## config.mk

```make
export PLATFORM = ihp-sg13g2
export DESIGN_NAME = control_sequencer
export DESIGN_NICKNAME = d
export VERILOG_FILES = /design/src/rtl/control_sequencer.sv
export SDC_FILE = /design/constraint.sdc
export NUM_CORES = 1
export LEC_CHECK = 0
export BUFFER_PORTS_ARGS = -buffer_cell sg13g2_buf_4
export CAP_MARGIN = 0
export CORE_UTILIZATION = 49
export CTS_CLUSTER_SIZE = 8
export DETAILED_ROUTE_END_ITERATION = 16
export GPL_ROUTABILITY_DRIVEN = 0
export PLACE_DENSITY = 0.81
export SLEW_MARGIN = 30
export SYNTH_ARGS = -nofsm -noshare
export SYNTH_HDL_FRONTEND = slang
export SYNTH_SLANG_ARGS = --single-unit
export TNS_END_PERCENT = 30
```

## constraint.sdc

```tcl
create_clock -name clock -period 1.25 [get_ports clock]
set_input_delay 0.25 -clock clock [delete_from_list [all_inputs] [get_ports clock]]
set_output_delay 0.25 -clock clock [all_outputs]
set_load 0.01 [all_outputs]
```

## src/rtl/control_sequencer.sv

```systemverilog
`default_nettype none
// ============================================================================
//  Module   : control_sequencer
//  Purpose  : Moore micro-sequencer for the single-bus datapath. Runs the
//             fetch (T0-T2), decode (T3) and execute (T4-T6) steps and drives
//             the datapath strobes, the one-hot register selects and alu_op.
//             Fetch uses a mem_ready handshake with a bounded wait.
//  Config   : `define MULDIV_EN enables mul/div (opcodes 16/17, step T6).
//             Without it, 16/17 are illegal and hi_in/zhigh_out are tied 0.
//  Ports    : clock      - rising-edge clock
//             clear      - asynchronous active-low reset
//             run        - level; fetch while high, checked at boundaries
//             mem_ready  - memory data valid on Mdatain
//             ir[31:0]   - IR contents {opcode, ra, rb, rc, ...}
//             reg_out    - one-hot R0..R15 bus-out selects
//             reg_in     - one-hot R0..R15 load strobes
//             pc_out .. read - single-bit datapath strobes
//             alu_op     - ALU opcode
//             halted     - in HALT
//             fault      - in FAULT
//             instr_cnt  - retired-instruction count (wraps)
//  Revision : 1.0  initial release
// ============================================================================
module control_sequencer #(
  parameter int         WAIT_MAX = 16,
  parameter logic [4:0] ALU_ADD  = 5'd3,
  parameter logic [4:0] ALU_AND  = 5'd5,
  parameter logic [4:0] ALU_OR   = 5'd6
) (
  input  logic        clock,
  input  logic        clear,
  input  logic        run,
  input  logic        mem_ready,
  input  logic [31:0] ir,
  output logic [15:0] reg_out,
  output logic [15:0] reg_in,
  output logic        pc_out,
  output logic        pc_in,
  output logic        mar_in,
  output logic        mdr_in,
  output logic        mdr_out,
  output logic        ir_in,
  output logic        y_in,
  output logic        z_in,
  output logic        zlow_out,
  output logic        zhigh_out,
  output logic        hi_in,
  output logic        lo_in,
  output logic        c_out,
  output logic        inc_pc,
  output logic        read,
  output logic [4:0]  alu_op,
  output logic        halted,
  output logic        fault,
  output logic [15:0] instr_cnt
);

  localparam int WAIT_W = $clog2(WAIT_MAX + 1);

  typedef enum logic [3:0] {
    S_IDLE  = 4'd0,
    S_T0    = 4'd1,
    S_T1    = 4'd2,
    S_T2    = 4'd3,
    S_T3    = 4'd4,
    S_T4    = 4'd5,
    S_T5    = 4'd6,
    S_T6    = 4'd7,
    S_HALT  = 4'd8,
    S_FAULT = 4'd9
  } state_t;

  // Registered control word. Register selects are stored as "which field"
  // flags and expanded from the live ir fields, which are stable T3-T6.
  typedef struct packed {
    logic       pc_out;
    logic       pc_in_arm;
    logic       mar_in;
    logic       mdr_in;
    logic       mdr_out;
    logic       ir_in;
    logic       y_in;
    logic       z_in;
    logic       zlow_out;
`ifdef MULDIV_EN
    logic       zhigh_out;
    logic       hi_in;
`endif
    logic       lo_in;
    logic       c_out;
    logic       inc_pc;
    logic       read;
    logic       sel_rb;
    logic       sel_rc;
    logic       sel_ra;
    logic       alu_from_op;
    logic [4:0] alu_fix;
    logic       halted;
    logic       fault;
  } ctl_t;

  state_t            r_state;
  state_t            w_state_nxt;
  state_t            w_boundary;
  logic [WAIT_W-1:0] r_wait_cnt;
  logic [WAIT_W-1:0] w_wait_nxt;
  logic [15:0]       r_instr_cnt;
  logic              w_retire;
  ctl_t              r_ctl;
  ctl_t              w_ctl_nxt;

  // Live instruction field decode
  logic [4:0] w_opcode;
  logic [3:0] w_ra;
  logic [3:0] w_rb;
  logic [3:0] w_rc;
  logic       w_is_rtype;
  logic       w_is_itype;
  logic       w_is_muldiv;
  logic       w_is_negnot;
  logic       w_is_nop;
  logic       w_is_halt;
  logic       w_legal;
  logic [4:0] w_itype_op;
  logic       unused_ir_low;

  assign w_opcode      = ir[31:27];
  assign w_ra          = ir[26:23];
  assign w_rb          = ir[22:19];
  assign w_rc          = ir[18:15];
  assign unused_ir_low = ^ir[14:0];

  assign w_is_rtype  = (w_opcode <= 5'd12);
  assign w_is_itype  = (w_opcode >= 5'd13) && (w_opcode <= 5'd15);
`ifdef MULDIV_EN
  assign w_is_muldiv = (w_opcode == 5'd16) || (w_opcode == 5'd17);
`else
  assign w_is_muldiv = 1'b0;
`endif
  assign w_is_negnot = (w_opcode == 5'd18) || (w_opcode == 5'd19);
  assign w_is_nop    = (w_opcode == 5'd26);
  assign w_is_halt   = (w_opcode == 5'd27);
  assign w_legal     = w_is_rtype | w_is_itype | w_is_muldiv | w_is_negnot |
                       w_is_nop | w_is_halt;

  always_comb begin
    case (w_opcode)
      5'd13:   w_itype_op = ALU_ADD;
      5'd14:   w_itype_op = ALU_AND;
      default: w_itype_op = ALU_OR;
    endcase
  end

  // Where an instruction goes once it retires: run is only looked at here.
  assign w_boundary = run ? S_T0 : S_IDLE;

  // Next-state and retire decode
  always_comb begin
    w_state_nxt = r_state;
    w_wait_nxt  = r_wait_cnt;
    w_retire    = 1'b0;
    case (r_state)
      S_IDLE: if (run) w_state_nxt = S_T0;
      S_T0:   w_state_nxt = S_T1;
      S_T1: begin
        if (mem_ready) begin
          w_state_nxt = S_T2;
          w_wait_nxt  = '0;
        end else begin
          w_wait_nxt = r_wait_cnt + WAIT_W'(1);
          if (r_wait_cnt == WAIT_W'(WAIT_MAX - 1)) w_state_nxt = S_FAULT;
        end
      end
      S_T2:   w_state_nxt = S_T3;
      S_T3: begin
        if (!w_legal) begin
          w_state_nxt = S_FAULT;
        end else if (w_is_nop) begin
          w_state_nxt = w_boundary;
          w_retire    = 1'b1;
        end else if (w_is_halt) begin
          w_state_nxt = S_HALT;
          w_retire    = 1'b1;
        end else begin
          w_state_nxt = S_T4;
        end
      end
      S_T4:   w_state_nxt = S_T5;
      S_T5: begin
        if (w_is_muldiv) begin
          w_state_nxt = S_T6;
        end else begin
          w_state_nxt = w_boundary;
          w_retire    = 1'b1;
        end
      end
`ifdef MULDIV_EN
      S_T6: begin
        w_state_nxt = w_boundary;
        w_retire    = 1'b1;
      end
`endif
      S_HALT:  w_state_nxt = S_HALT;
      S_FAULT: w_state_nxt = S_FAULT;
      default: w_state_nxt = S_FAULT;
    endcase
  end

  // Control word for the state being entered, so the registered outputs
  // line up with the state register.
  always_comb begin
    w_ctl_nxt = '0;
    case (w_state_nxt)
      S_T0: begin
        w_ctl_nxt.pc_out  = 1'b1;
        w_ctl_nxt.mar_in  = 1'b1;
        w_ctl_nxt.inc_pc  = 1'b1;
        w_ctl_nxt.z_in    = 1'b1;
        w_ctl_nxt.alu_fix = ALU_ADD;
      end
      S_T1: begin
        w_ctl_nxt.zlow_out  = 1'b1;
        w_ctl_nxt.pc_in_arm = 1'b1;
        w_ctl_nxt.read      = 1'b1;
        w_ctl_nxt.mdr_in    = 1'b1;
      end
      S_T2: begin
        w_ctl_nxt.mdr_out = 1'b1;
        w_ctl_nxt.ir_in   = 1'b1;
      end
      S_T3: begin
        w_ctl_nxt.sel_rb = 1'b1;
        w_ctl_nxt.y_in   = 1'b1;
      end
      S_T4: begin
        w_ctl_nxt.z_in = 1'b1;
        if (w_is_itype) begin
          w_ctl_nxt.c_out   = 1'b1;
          w_ctl_nxt.alu_fix = w_itype_op;
        end else if (w_is_negnot) begin
          w_ctl_nxt.sel_rb      = 1'b1;
          w_ctl_nxt.alu_from_op = 1'b1;
        end else begin
          w_ctl_nxt.sel_rc      = 1'b1;
          w_ctl_nxt.alu_from_op = 1'b1;
        end
      end
      S_T5: begin
        w_ctl_nxt.zlow_out = 1'b1;
        if (w_is_muldiv) w_ctl_nxt.lo_in  = 1'b1;
        else             w_ctl_nxt.sel_ra = 1'b1;
      end
`ifdef MULDIV_EN
      S_T6: begin
        w_ctl_nxt.zhigh_out = 1'b1;
        w_ctl_nxt.hi_in     = 1'b1;
      end
`endif
      S_HALT:  w_ctl_nxt.halted = 1'b1;
      S_FAULT: w_ctl_nxt.fault  = 1'b1;
      default: ;
    endcase
  end

  always_ff @(posedge clock or negedge clear) begin
    if (!clear) begin
      r_state     <= S_IDLE;
      r_wait_cnt  <= '0;
      r_instr_cnt <= '0;
      r_ctl       <= '0;
    end else begin
      r_state    <= w_state_nxt;
      r_wait_cnt <= w_wait_nxt;
      r_ctl      <= w_ctl_nxt;
      if (w_retire) r_instr_cnt <= r_instr_cnt + 16'd1;
    end
  end

  // sel_rb and sel_rc are never set together, so reg_out stays one-hot.
  assign reg_out = r_ctl.sel_rb ? (16'h0001 << w_rb) :
                   r_ctl.sel_rc ? (16'h0001 << w_rc) : 16'h0000;
  assign reg_in  = r_ctl.sel_ra ? (16'h0001 << w_ra) : 16'h0000;
  assign alu_op  = r_ctl.alu_from_op ? w_opcode : r_ctl.alu_fix;

  // PC loads once: only in the T1 cycle that actually sees the data.
  assign pc_in     = r_ctl.pc_in_arm & mem_ready;
  assign pc_out    = r_ctl.pc_out;
  assign mar_in    = r_ctl.mar_in;
  assign mdr_in    = r_ctl.mdr_in;
  assign mdr_out   = r_ctl.mdr_out;
  assign ir_in     = r_ctl.ir_in;
  assign y_in      = r_ctl.y_in;
  assign z_in      = r_ctl.z_in;
  assign zlow_out  = r_ctl.zlow_out;
`ifdef MULDIV_EN
  assign zhigh_out = r_ctl.zhigh_out;
  assign hi_in     = r_ctl.hi_in;
`else
  assign zhigh_out = 1'b0;
  assign hi_in     = 1'b0;
`endif
  assign lo_in     = r_ctl.lo_in;
  assign c_out     = r_ctl.c_out;
  assign inc_pc    = r_ctl.inc_pc;
  assign read      = r_ctl.read;
  assign halted    = r_ctl.halted;
  assign fault     = r_ctl.fault;
  assign instr_cnt = r_instr_cnt;

endmodule
`default_nettype wire
```

Word-level counts from Yosys, hierarchy flattened
Index checks and enable logic that the tools add are counted.
W data, S select, Z words.
{"block": "totals", "output_inout_bits": 70, "regBits": 44, "wordCells": 96}
{"block": "classes", "bitwise": 5, "reduce_logical": 5, "n_shift": 3, "muxes": 38, "n_eq_ne": 22, "addsub": 2, "n_lt_le_gt_ge": 3}
{"op": "$mux W16", "count": 3}
{"op": "$shl A1 B4 Y16 const A", "count": 3}
{"op": "$pmux W4 S8", "count": 1}
{"op": "$eq A4 B3 Y1 const B", "count": 6}
{"op": "$mux W4", "count": 6}
{"op": "$eq A5 B5 Y1 const B", "count": 4}
{"op": "$mux W1", "count": 19}
{"op": "$add A16 B1 Y16 const B", "count": 1}
{"op": "$eq A4 B2 Y1 const B", "count": 4}
{"op": "$eq A5 B4 Y1 const B", "count": 3}
{"op": "$mux W5", "count": 3}
{"op": "$eq A4 B4 Y1 const B", "count": 3}
{"op": "$le A5 B4 Y1 const B", "count": 2}
{"op": "$pmux W5 S2", "count": 1}
{"op": "$eq A4 B1 Y1 const B", "count": 2}
{"op": "$pmux W3 S2", "count": 1}
{"op": "$add A5 B1 Y5 const B", "count": 1}
{"op": "$ge A5 B4 Y1 const B", "count": 1}
{"op": "$logic_not A4 Y1", "count": 1}
{"op": "$mux W2", "count": 2}
{"op": "$or A1 B1 Y1", "count": 4}
{"op": "$pmux W1 S2", "count": 2}
{"op": "$reduce_or A2 Y1", "count": 2}
{"op": "$and A1 B1 Y1", "count": 1}
{"op": "2 further kinds", "count": 2}

Longest topological paths before layout
Gate-level depths: netlist of the first run.
{"block": "depth", "depth_word": 11, "depth_mapped": 7, "mapped_depth_nobuf": 7}

Least setup slack after synthesis of the first run
No wires, ideal clock.
{"block": "synth_timing", "path_type": "register -> register", "startpoint": "register r_instr_cnt[2] (netlist: instr_cnt[2])", "endpoint": "register r_instr_cnt[11] (netlist: instr_cnt[11])", "required_ns": 1.127, "arrival_time_ns": 1.047, "n_path_buf": 0, "setup_ns": 0.123, "stages_incl_launch_ff": 6, "path_slack_ns": 0.079, "path_cell_list": "dfrbpq_1 > and4_2 > nand4_1 > nor4_2 > nand4_1 > xnor2_1"}
{"block": "synth_via", "elab_chain_len": 1}
{"element": "start, declared", "line": "107", "rtl": "logic [15:0] r_instr_cnt;"}
{"element": "start signal, assigned", "line": "275", "rtl": "if (w_retire) r_instr_cnt <= r_instr_cnt + 16'd1;"}
{"element": "$add A16 B1 Y16", "line": "275"}
Every way passes these cells.
A chain may end at the register's enable or synchronous reset.

Worst setup path after layout of the first run
{"block": "layout_timing", "startpoint": "register r_ctl[10] (netlist bit)", "endpoint": "output reg_out[4]"}
{"block": "layout_via", "elab_chain_len": 1}
{"element": "start, declared", "line": "109", "rtl": "ctl_t r_ctl;"}
{"element": "start signal, assigned", "line": "274", "rtl": "r_ctl <= w_ctl_nxt;"}
{"element": "$mux W16", "line": "280", "rtl": "assign reg_out = r_ctl.sel_rb ? (16'h0001 << w_rb) :"}
{"element": "end, declared", "line": "35", "rtl": "output logic [15:0] reg_out,"}
Every way passes these cells.

==> flow_summary.json, run 1 <==
{
  "status": "finished clean",
  "dr_wl_metal4_um": 132,
  "insertion_delay_ns": 0.22,
  "finClkSkew_ns": 0.00525,
  "clk_path_buf_depth": 2,
  "io_pins": 106,
  "reg2reg_slack_ns": 0.07,
  "wirelength_metal2_mm": 5.30,
  "hp-start": "ir[31]",
  "ys.flop_type": "dfrbpq_1",
  "cts_tree": "done",
  "hold_class": "input port to flop",
  "startpoint_type": "flop",
  "finalHoldViolations": 0,
  "tightestPinTransition_ns": 0.234,
  "synth_top_area_share_pct": 48.8,
  "max_cap_violations": 0,
  "p_leak_nw": 173,
  "slew_violations": 0,
  "grt_pass1_vias": 2209,
  "vdd_drop_max_mv": 12.6,
  "yosys_warnings": 1,
  "rows": 23,
  "avgSynthCellArea_um2": 15.5,
  "area_delta_synth_final_pct": 41.9,
  "rsz0062_at_grt": "yes",
  "die_h_um": 127,
  "grt_pass1_wl_mm": 14.3,
  "finalCritPeriodShare_pct": 98.7,
  "syn_area_um2": 4110,
  "grt_max_degree": 9,
  "synth_top_cell_by_area": "dfrbpq_1",
  "dr_wl_metal3_mm": 3.78,
  "r2r-start": "instr_cnt[4]",
  "path_class": "flop to primary output",
  "clk_pin_slew_ns": 0.04,
  "antenna_cells": 0,
  "coreArea_um2": 7930,
  "setup_viol": 0,
  "ys_types": 28,
  "viasPerCell": 5.48,
  "synth_most_common_cell": "dfrbpq_1",
  "cp.arrival_ns": 0.98,
  "r2r_end": "instr_cnt[13]",
  "min_period_ns": 1.23,
  "crit_slowest_cell": "dfrbpq_2",
  "power.density_nw_per_um2": 650,
  "clock-sinks": 41,
  "synth_seq_cells": 41,
  "slew_headroom_pct": 90.7,
  "dpl.hpwl_mm": 7.64,
  "wl_per_cell_um": 23.4,
  "cp_cell_sequence": "nor2_2 > nand3b_1 > o21ai_1 > buf_4",
  "drt_pass1_iterations": 4,
  "design.die.area_um2": 16000,
  "whs_path_depth": 2,
  "worst_setup_path_end_kind": "primary output",
  "cts_buffers": 9,
  "reg2reg_depth": 6,
  "drtIter0Drc": 125,
  "nFillCells": 385,
  "start_util_pct": 51.9,
  "grtUsageTotal_pct": 7.99,
  "root_buffer": "buf_4",
  "postCtsHoldBufs": 0,
  "worst-path-max-fanout": 5,
  "final_nets": 425,
  "syn_inst": 265,
  "worstHoldEndpoint": "r_ctl[9]",
  "drc": 0,
  "overflow": 0,
  "worstPathRequired_ns": 1.00,
  "worst_slack_ns": 0.0165,
  "die_w_um": 127,
  "num_tap_cells": 0,
  "antenna_found_initial": 0,
  "synthTopCellsByCount": "41 x dfrbpq_1, 29 x nor2_1, 29 x o21ai_1",
  "fin_hold_ws_ns": 0.195,
  "yosys-top-cells-area": "dfrbpq_1 49%, o21ai_1 6.4%, nor2_1 5.1%",
  "via_count": 2159,
  "io_buffers": 87,
  "crit_family": "simple AND/OR/NAND/NOR gates",
  "totalWireLength_mm": 9.24,
  "drive_gt1_share_pct": 31.2,
  "drtAntennaViolNets": 0,
  "drv_fanout": 0,
  "critical-path-max-stage-delay_ns": 0.21,
  "timing.fmax_mhz": 811,
  "cts-htree-levels": 3,
  "crit_cells": 4,
  "cp_num_buf_inv": 1,
  "synth.yosys.seq_area_share_pct": 48.8,
  "place_ws_ns": -0.0124
}
## per-stage QoR
stage | power [mW] | cells | setup TNS [ns] | area, µm² | utilization (%)
finish | 3.80 | 394 | 0 | 5840 | 73.6
global route | 3.98 | 394 | -0.495 | 5840 | 73.6
CTS | 3.78 | 392 | -0.130 | 5730 | 72.3
detailed placement | 3.21 | 375 | -0.0124 | 5540 | 69.9
global placement | 3.17 | 375 | 0 | 5540 | 69.9
floorplan | 2.72 | 267 | 0 | 4130 | -
## layer usage
metal / up-vias / part of all wire (%) / GRT usage (%)
Metal1: 1175 / - / -
Metal2: 946 / 57 / 20.9
Metal3: 36 / 41 / 12.1
Metal4: 2 / 1.4 / 0
Metal5: - / 0.26 / 0
## power breakdown
part / switching [mW] / internal (mW)
logic: 0.495 / 0.488
registers: 0.0976 / 2.13
clock network: 0.301 / 0.281
## cell families (layout without fill, tap and decap cells)
family	Yosys count	count (layout)	share of synthesized area, %
AND/OR/NAND/NOR	142	142	30.9
AO/OA/AOI/OAI	42	42	9.66
flip-flops	41	41	48.8
buffers and inverters	18	145	2.69
XOR/XNOR	17	17	6.00
multiplexers	4	4	1.76
other	1	3	0.176
## timing repair
action,CTS,global route
pin swaps,4,17
endpoints found under the setup margin,13,27
setup buffers,1,2
gates resized for setup,1,20
## flip-flops by register name, summed over array words and instances (netlist names)
name        count
r_ctl           7
zlow_out        1
r_wait_cnt      5
halted          1
read            1
inc_pc          1
fault           1
z_in            1
instr_cnt      16
c_out           1
ir_in           1
y_in            1
r_state         4
## worst max path at each step
stage                      start            end  slack [ns]
floorplan           instr_cnt[2]  instr_cnt[11]        0.08
global placement          ir[28]  instr_cnt[10]        0.03
detailed placement        ir[28]  instr_cnt[13]       -0.01
CTS                     r_ctl[9]     reg_out[0]       -0.04
global route           r_ctl[10]     reg_out[4]       -0.08
finish                 r_ctl[10]     reg_out[4]        0.02
## layout make-up
cell class	count	area, µm²	share of cell area (%)
clock buffers	9	131	2.24
clock inverters	7	38.1	0.653
inverters	11	63.5	1.09
multi-input cells	205	2060	35.2
flip-flops and latches	41	2010	34.5
tie cells	3	21.8	0.373
repair buffers	118	1520	26.0
## placed cells by master (no fill, tap or decap), types with 3 or more instances in the layout
cell,n
mux2_1,4
nor2b_1,8
and4_1,4
nor2b_2,3
buf_4,97
buf_2,3
nor2_1,26
nand3b_1,3
nor3_2,4
o21ai_1,29
nand2_1,27
nor2_2,3
or2_1,4
tielo,3
a21oi_1,6
xor2_1,6
a22oi_1,4
nand2b_1,19
and2_1,9
nand4_1,4
and3_1,4
inv_1,16
nor3_1,6
xnor2_1,11
buf_1,26
nand3_1,13
dfrbpq_1,39
Power figures use the tool's default switching activity.
==> inputs of run 2 (changes only) <==
--- a/config.mk
+++ b/config.mk
@@ -11,6 +11,7 @@
 export CTS_CLUSTER_SIZE = 8
 export DETAILED_ROUTE_END_ITERATION = 16
 export GPL_ROUTABILITY_DRIVEN = 0
+export GPL_TIMING_DRIVEN = 0
 export PLACE_DENSITY = 0.81
 export SLEW_MARGIN = 30
 export SYNTH_ARGS = -nofsm -noshare
==> flow_summary.json, run 2 (synthesis results as in run 1) <==
{
  "viasPerCell": 5.74,
  "startpoint_type": "flop",
  "cts-htree-levels": 3,
  "final_cell_mix": "100 x buf_4, 32 x dfrbpq_1, 29 x o21ai_1",
  "rows": 23,
  "clk_path_buf_depth": 2,
  "finalCritPeriodShare_pct": 98.2,
  "cts_tree": "done",
  "dpl.hpwl_mm": 7.49,
  "grt_pass1_wl_mm": 14.2,
  "worst_slack_ns": 0.0222,
  "min_period_ns": 1.23,
  "clock-sinks": 41,
  "hold_class": "input port to flop",
  "drtIter0Drc": 122,
  "worstPathRequired_ns": 1.00,
  "drv_fanout": 0,
  "setup_viol": 0,
  "cp_common_cell": "buf_4",
  "antenna_cells": 0,
  "status": "finished clean",
  "slew_headroom_pct": 90.1,
  "place_ws_ns": -0.121,
  "rsz0062_at_grt": "yes",
  "vdd_drop_max_mv": 9.60,
  "finalHoldViolations": 0,
  "p_leak_nw": 177,
  "totalWireLength_mm": 9.55,
  "design.die.area_um2": 16000,
  "drc": 0,
  "grtUsageTotal_pct": 7.99,
  "crit_family": "buffers and inverters",
  "final_common_cell": "buf_4",
  "root_buffer": "buf_4",
  "area_delta_synth_final_pct": 41.9,
  "nFillCells": 362,
  "finClkSkew_ns": 0.00483,
  "worst_setup_path_end_kind": "primary output",
  "power.density_nw_per_um2": 652,
  "max_cap_violations": 0,
  "slew_violations": 0,
  "die_w_um": 127,
  "cp_cell_sequence": "nor2_2 > nand3b_1 > buf_4 > o21ai_1 > buf_4",
  "worst-path-max-fanout": 5,
  "critical-path-max-stage-delay_ns": 0.21,
  "coreArea_um2": 7930,
  "grt_pass1_vias": 2144,
  "cp_num_buf_inv": 2,
  "path_class": "flop to primary output",
  "clk_pin_slew_ns": 0.04,
  "drtAntennaViolNets": 0,
  "grt_max_degree": 9,
  "wl_per_cell_um": 24.4,
  "overflow": 0,
  "num_tap_cells": 0,
  "die_h_um": 127,
  "postCtsHoldBufs": 0,
  "cts_buffers": 9,
  "cp.arrival_ns": 0.98,
  "insertion_delay_ns": 0.22,
  "largest_reg_flops": 16,
  "crit_slowest_cell": "dfrbpq_2",
  "fin_hold_ws_ns": 0.189,
  "drive_gt1_share_pct": 33.2,
  "antenna_found_initial": 0,
  "start_util_pct": 51.9,
  "via_count": 2249,
  "final_nets": 423,
  "io_pins": 106,
  "timing.fmax_mhz": 814,
  "io_buffers": 87,
  "drt_pass1_iterations": 4,
  "tightestPinTransition_ns": 0.248
}
run 2: cell types whose count changed in the layout (fill, tap and decap cells not counted), moves of 2 or more:
cell | before | now
dfrbpq_1 | 39 | 32
dfrbpq_2 | 2 | 9
buf_1 | 26 | 23
buf_4 | 97 | 100
nand2_1 | 27 | 25
nand2_2 | 0 | 2
nor2b_1 | 8 | 10
nor2b_2 | 3 | 1
run 2: metrics by stage:
step / std cells / total power, mW / area [µm²] / util [%] / TNS (ns)
floorplan: 267 / 2.72 / 4130 / - / 0
global placement: 354 / 3.12 / 5390 / 68.0 / -0.381
detailed placement: 362 / 3.17 / 5450 / 68.7 / -2.05
CTS: 381 / 3.76 / 5680 / 71.7 / 0
global route: 392 / 4.01 / 5840 / 73.6 / -0.656
finish: 392 / 3.81 / 5840 / 73.6 / 0
run 2: cell type report:
| class | instances | area (µm²) | share of cell area [%] |
|---|---|---|---|
| multi-input combinational | 205 | 2060 | 35.2 |
| sequential | 41 | 2020 | 34.7 |
| timing repair buffer | 109 | 1460 | 24.9 |
| clock buffer | 9 | 131 | 2.24 |
| inverter | 11 | 61.7 | 1.06 |
| buffer | 7 | 50.8 | 0.870 |
| clock inverter | 7 | 38.1 | 0.653 |
| tie | 3 | 21.8 | 0.373 |
run 2: final timing paths:
check                      slack, ns       endpoint     startpoint  depth (start not counted)
hold reg to reg                 0.29  instr_cnt[15]  instr_cnt[15]                          1
hold / removal                  0.19       r_ctl[9]         ir[31]                          2
min in group asynchronous       0.34  r_wait_cnt[1]          clear                          2
setup / recovery                0.02     reg_out[6]      r_ctl[10]                          5
setup reg to reg                0.07   instr_cnt[4]     r_state[0]                          6
max in group asynchronous       0.11          c_out          clear                          5
run 2: power breakdown:
group	switching [mW]	internal [mW]
combinational	0.451	0.480
sequential	0.153	2.15
clock	0.297	0.281
run 2: per-layer routing:
metal	vias to the layer above	global-route usage, %	wire, µm
Metal4	0	0	299
Metal3	60	11.7	3920
Metal5	-	0	0
Metal2	1017	21.4	5340
Metal1	1172	-	-
run 2: worst register-to-register path: stages (launching register included):
cell and delay [ns]:
dfrbpq_1 0.25, nor2_2 0.11, nand2_2 0.10, nor3_2 0.14, buf_2 0.16, and4_1 0.19, xor2_1 0.11
run 2: timing repair:
item	in CTS	in global routing
pin swaps	7	12
setup buffers	3	11
gates resized for setup	9	16
endpoints found under the setup margin	30	33
==> inputs of run 3 (changes only) <==
==> constraint.sdc (replaced) <==
create_clock -name clock -period 1.17 [get_ports clock]
set_input_delay 0.234 -clock clock [delete_from_list [all_inputs] [get_ports clock]]
set_output_delay 0.234 -clock clock [all_outputs]
set_load 0.01 [all_outputs]
==> flow_summary.json, run 3 (synthesis results as in run 1) <==
{
  "status": "finished, violations left",
  "failed_checks": "negative setup slack",
  "hold_class": "input port to flop",
  "vdd_drop_max_mv": 12.1,
  "largest_reg_flops": 16,
  "viasPerCell": 5.65,
  "root_buffer": "buf_4",
  "coreArea_um2": 7930,
  "grtUsageTotal_pct": 8.31,
  "slew_headroom_pct": 90.8,
  "via_count": 2290,
  "slew_violations": 0,
  "clock-sinks": 41,
  "path_class": "flop to primary output",
  "num_tap_cells": 0,
  "drive_gt1_share_pct": 35.3,
  "drv_fanout": 0,
  "io_pins": 106,
  "min_period_ns": 1.20,
  "place_ws_ns": -0.151,
  "worst-path-max-fanout": 4,
  "grt_pass1_vias": 2228,
  "final_nets": 436,
  "finalCritPeriodShare_pct": 103,
  "start_util_pct": 51.9,
  "worstPathRequired_ns": 0.94,
  "power.density_nw_per_um2": 686,
  "cts_buffers": 9,
  "cts_tree": "done",
  "postCtsHoldBufs": 0,
  "area_delta_synth_final_pct": 45.9,
  "p_leak_nw": 170,
  "wirelength_metal2_mm": 5.36,
  "reg2reg_depth": 6,
  "whs_path_depth": 2,
  "drt_pass1_iterations": 4,
  "final_cell_mix": "99 x buf_4, 35 x buf_1, 30 x dfrbpq_1",
  "drc": 0,
  "io_buffers": 87,
  "clk_path_buf_depth": 2,
  "insertion_delay_ns": 0.23,
  "antenna_found_initial": 0,
  "dr_wl_metal3_mm": 4.03,
  "final_area_um2": 6000,
  "cp.arrival_ns": 0.97,
  "grt_max_degree": 9,
  "final_common_cell": "buf_4",
  "die_h_um": 127,
  "die_w_um": 127,
  "drtAntennaViolNets": 0,
  "setup_viol": 12,
  "overflow": 0,
  "grt_pass1_wl_mm": 14.8,
  "antenna_cells": 0,
  "totalWireLength_mm": 9.69,
  "place_area_um2": 5450,
  "timing.fmax_mhz": 831,
  "max_cap_violations": 0,
  "rsz0062_at_grt": "yes",
  "drtIter0Drc": 194,
  "clk_pin_slew_ns": 0.04,
  "rows": 23,
  "multi_input_area_um2": 2100,
  "finalHoldViolations": 0,
  "tightestPinTransition_ns": 0.232,
  "wl_per_cell_um": 23.9,
  "dpl.hpwl_mm": 7.43,
  "worst_setup_path_end_kind": "primary output",
  "worst_slack_ns": -0.0327,
  "finClkSkew_ns": 0.00640,
  "startpoint_type": "flop",
  "seq_area_um2": 2030,
  "cts-htree-levels": 3,
  "dr_wl_metal4_um": 285,
  "nFillCells": 347,
  "design.die.area_um2": 16000
}
-- run 3: cell count changes in the layout (fill, tap and decap cells not counted), moves of 2 or more --
| cell | delta |
|---|---|
| buf_1 | +12 |
| buf_8 | +2 |
| dfrbpq_1 | -2 |
| dfrbpq_2 | +2 |
| nand2_1 | -3 |
| nand2_2 | +3 |
| nor3_1 | -2 |
| nor3_2 | +2 |
-- run 3: layout make-up --
| class | instances | share of cell area (%) |
|---|---|---|
| Inverter | 11 | 1.03 |
| Timing Repair Buffer | 122 | 26.2 |
| Buffer | 7 | 0.846 |
| Multi-Input combinational cell | 205 | 34.9 |
| Sequential cell | 41 | 33.8 |
| Clock inverter | 7 | 0.635 |
| Tie cell | 3 | 0.363 |
| Clock buffer | 9 | 2.18 |
-- run 3: per-stage QoR --
step	utilization, %	instances	power [mW]	TNS (ns)	hold WS, ns
2_1_floorplan	-	267	2.91	0	0.283
6_report	75.7	405	4.12	-0.182	0.177
3_5_place_dp	68.8	362	3.38	-2.27	0.277
4_1_cts	72.8	387	4.06	-0.403	0.165
3_3_place_gp	68.0	354	3.35	-1.85	0.273
5_1_grt	75.7	405	4.31	-1.94	0.152
-- run 3: power breakdown --
part / switching, mW / total [mW] / internal [mW]
Sequential: 0.165 / 2.46 / 2.30
Combinational: 0.493 / 1.03 / 0.536
Clock: 0.328 / 0.628 / 0.300
-- run 3: what timing repair did --
item / in CTS / in global routing
hold endpoints to repair: 0 / 0
pin swaps: 18 / 10
gates resized for setup: 17 / 22
setup buffers: 9 / 18
endpoints found under the setup margin: 40 / 49
-- run 3: worst paths after layout --
| check | slack (ns) | startpoint | to |
|---|---|---|---|
| hold reg to reg | 0.29 | instr_cnt[15] | instr_cnt[15] |
| setup reg to reg | -0.02 | instr_cnt[2] | instr_cnt[11] |
| min in group asynchronous | 0.35 | clear | r_wait_cnt[1] |
| setup / recovery | -0.03 | r_ctl[10] | reg_out[0] |
| max in group asynchronous | 0.28 | clear | r_state[1] |
| hold / removal | 0.18 | ir[31] | r_ctl[9] |
-- run 3: layer usage --
layer	up-vias	GRT usage, %	share of wire (%)
Metal1	1198	-	-
Metal2	1026	22.4	55
Metal3	63	12.1	42
Metal4	3	0	2.9
Metal5	-	0	0.12
-- run 3: worst max-delay path: stages, from the launching register on --
cell      delay (ns)
dfrbpq_2        0.21
nor4_2          0.22
nor2b_1         0.15
or2_1           0.09
buf_8           0.07
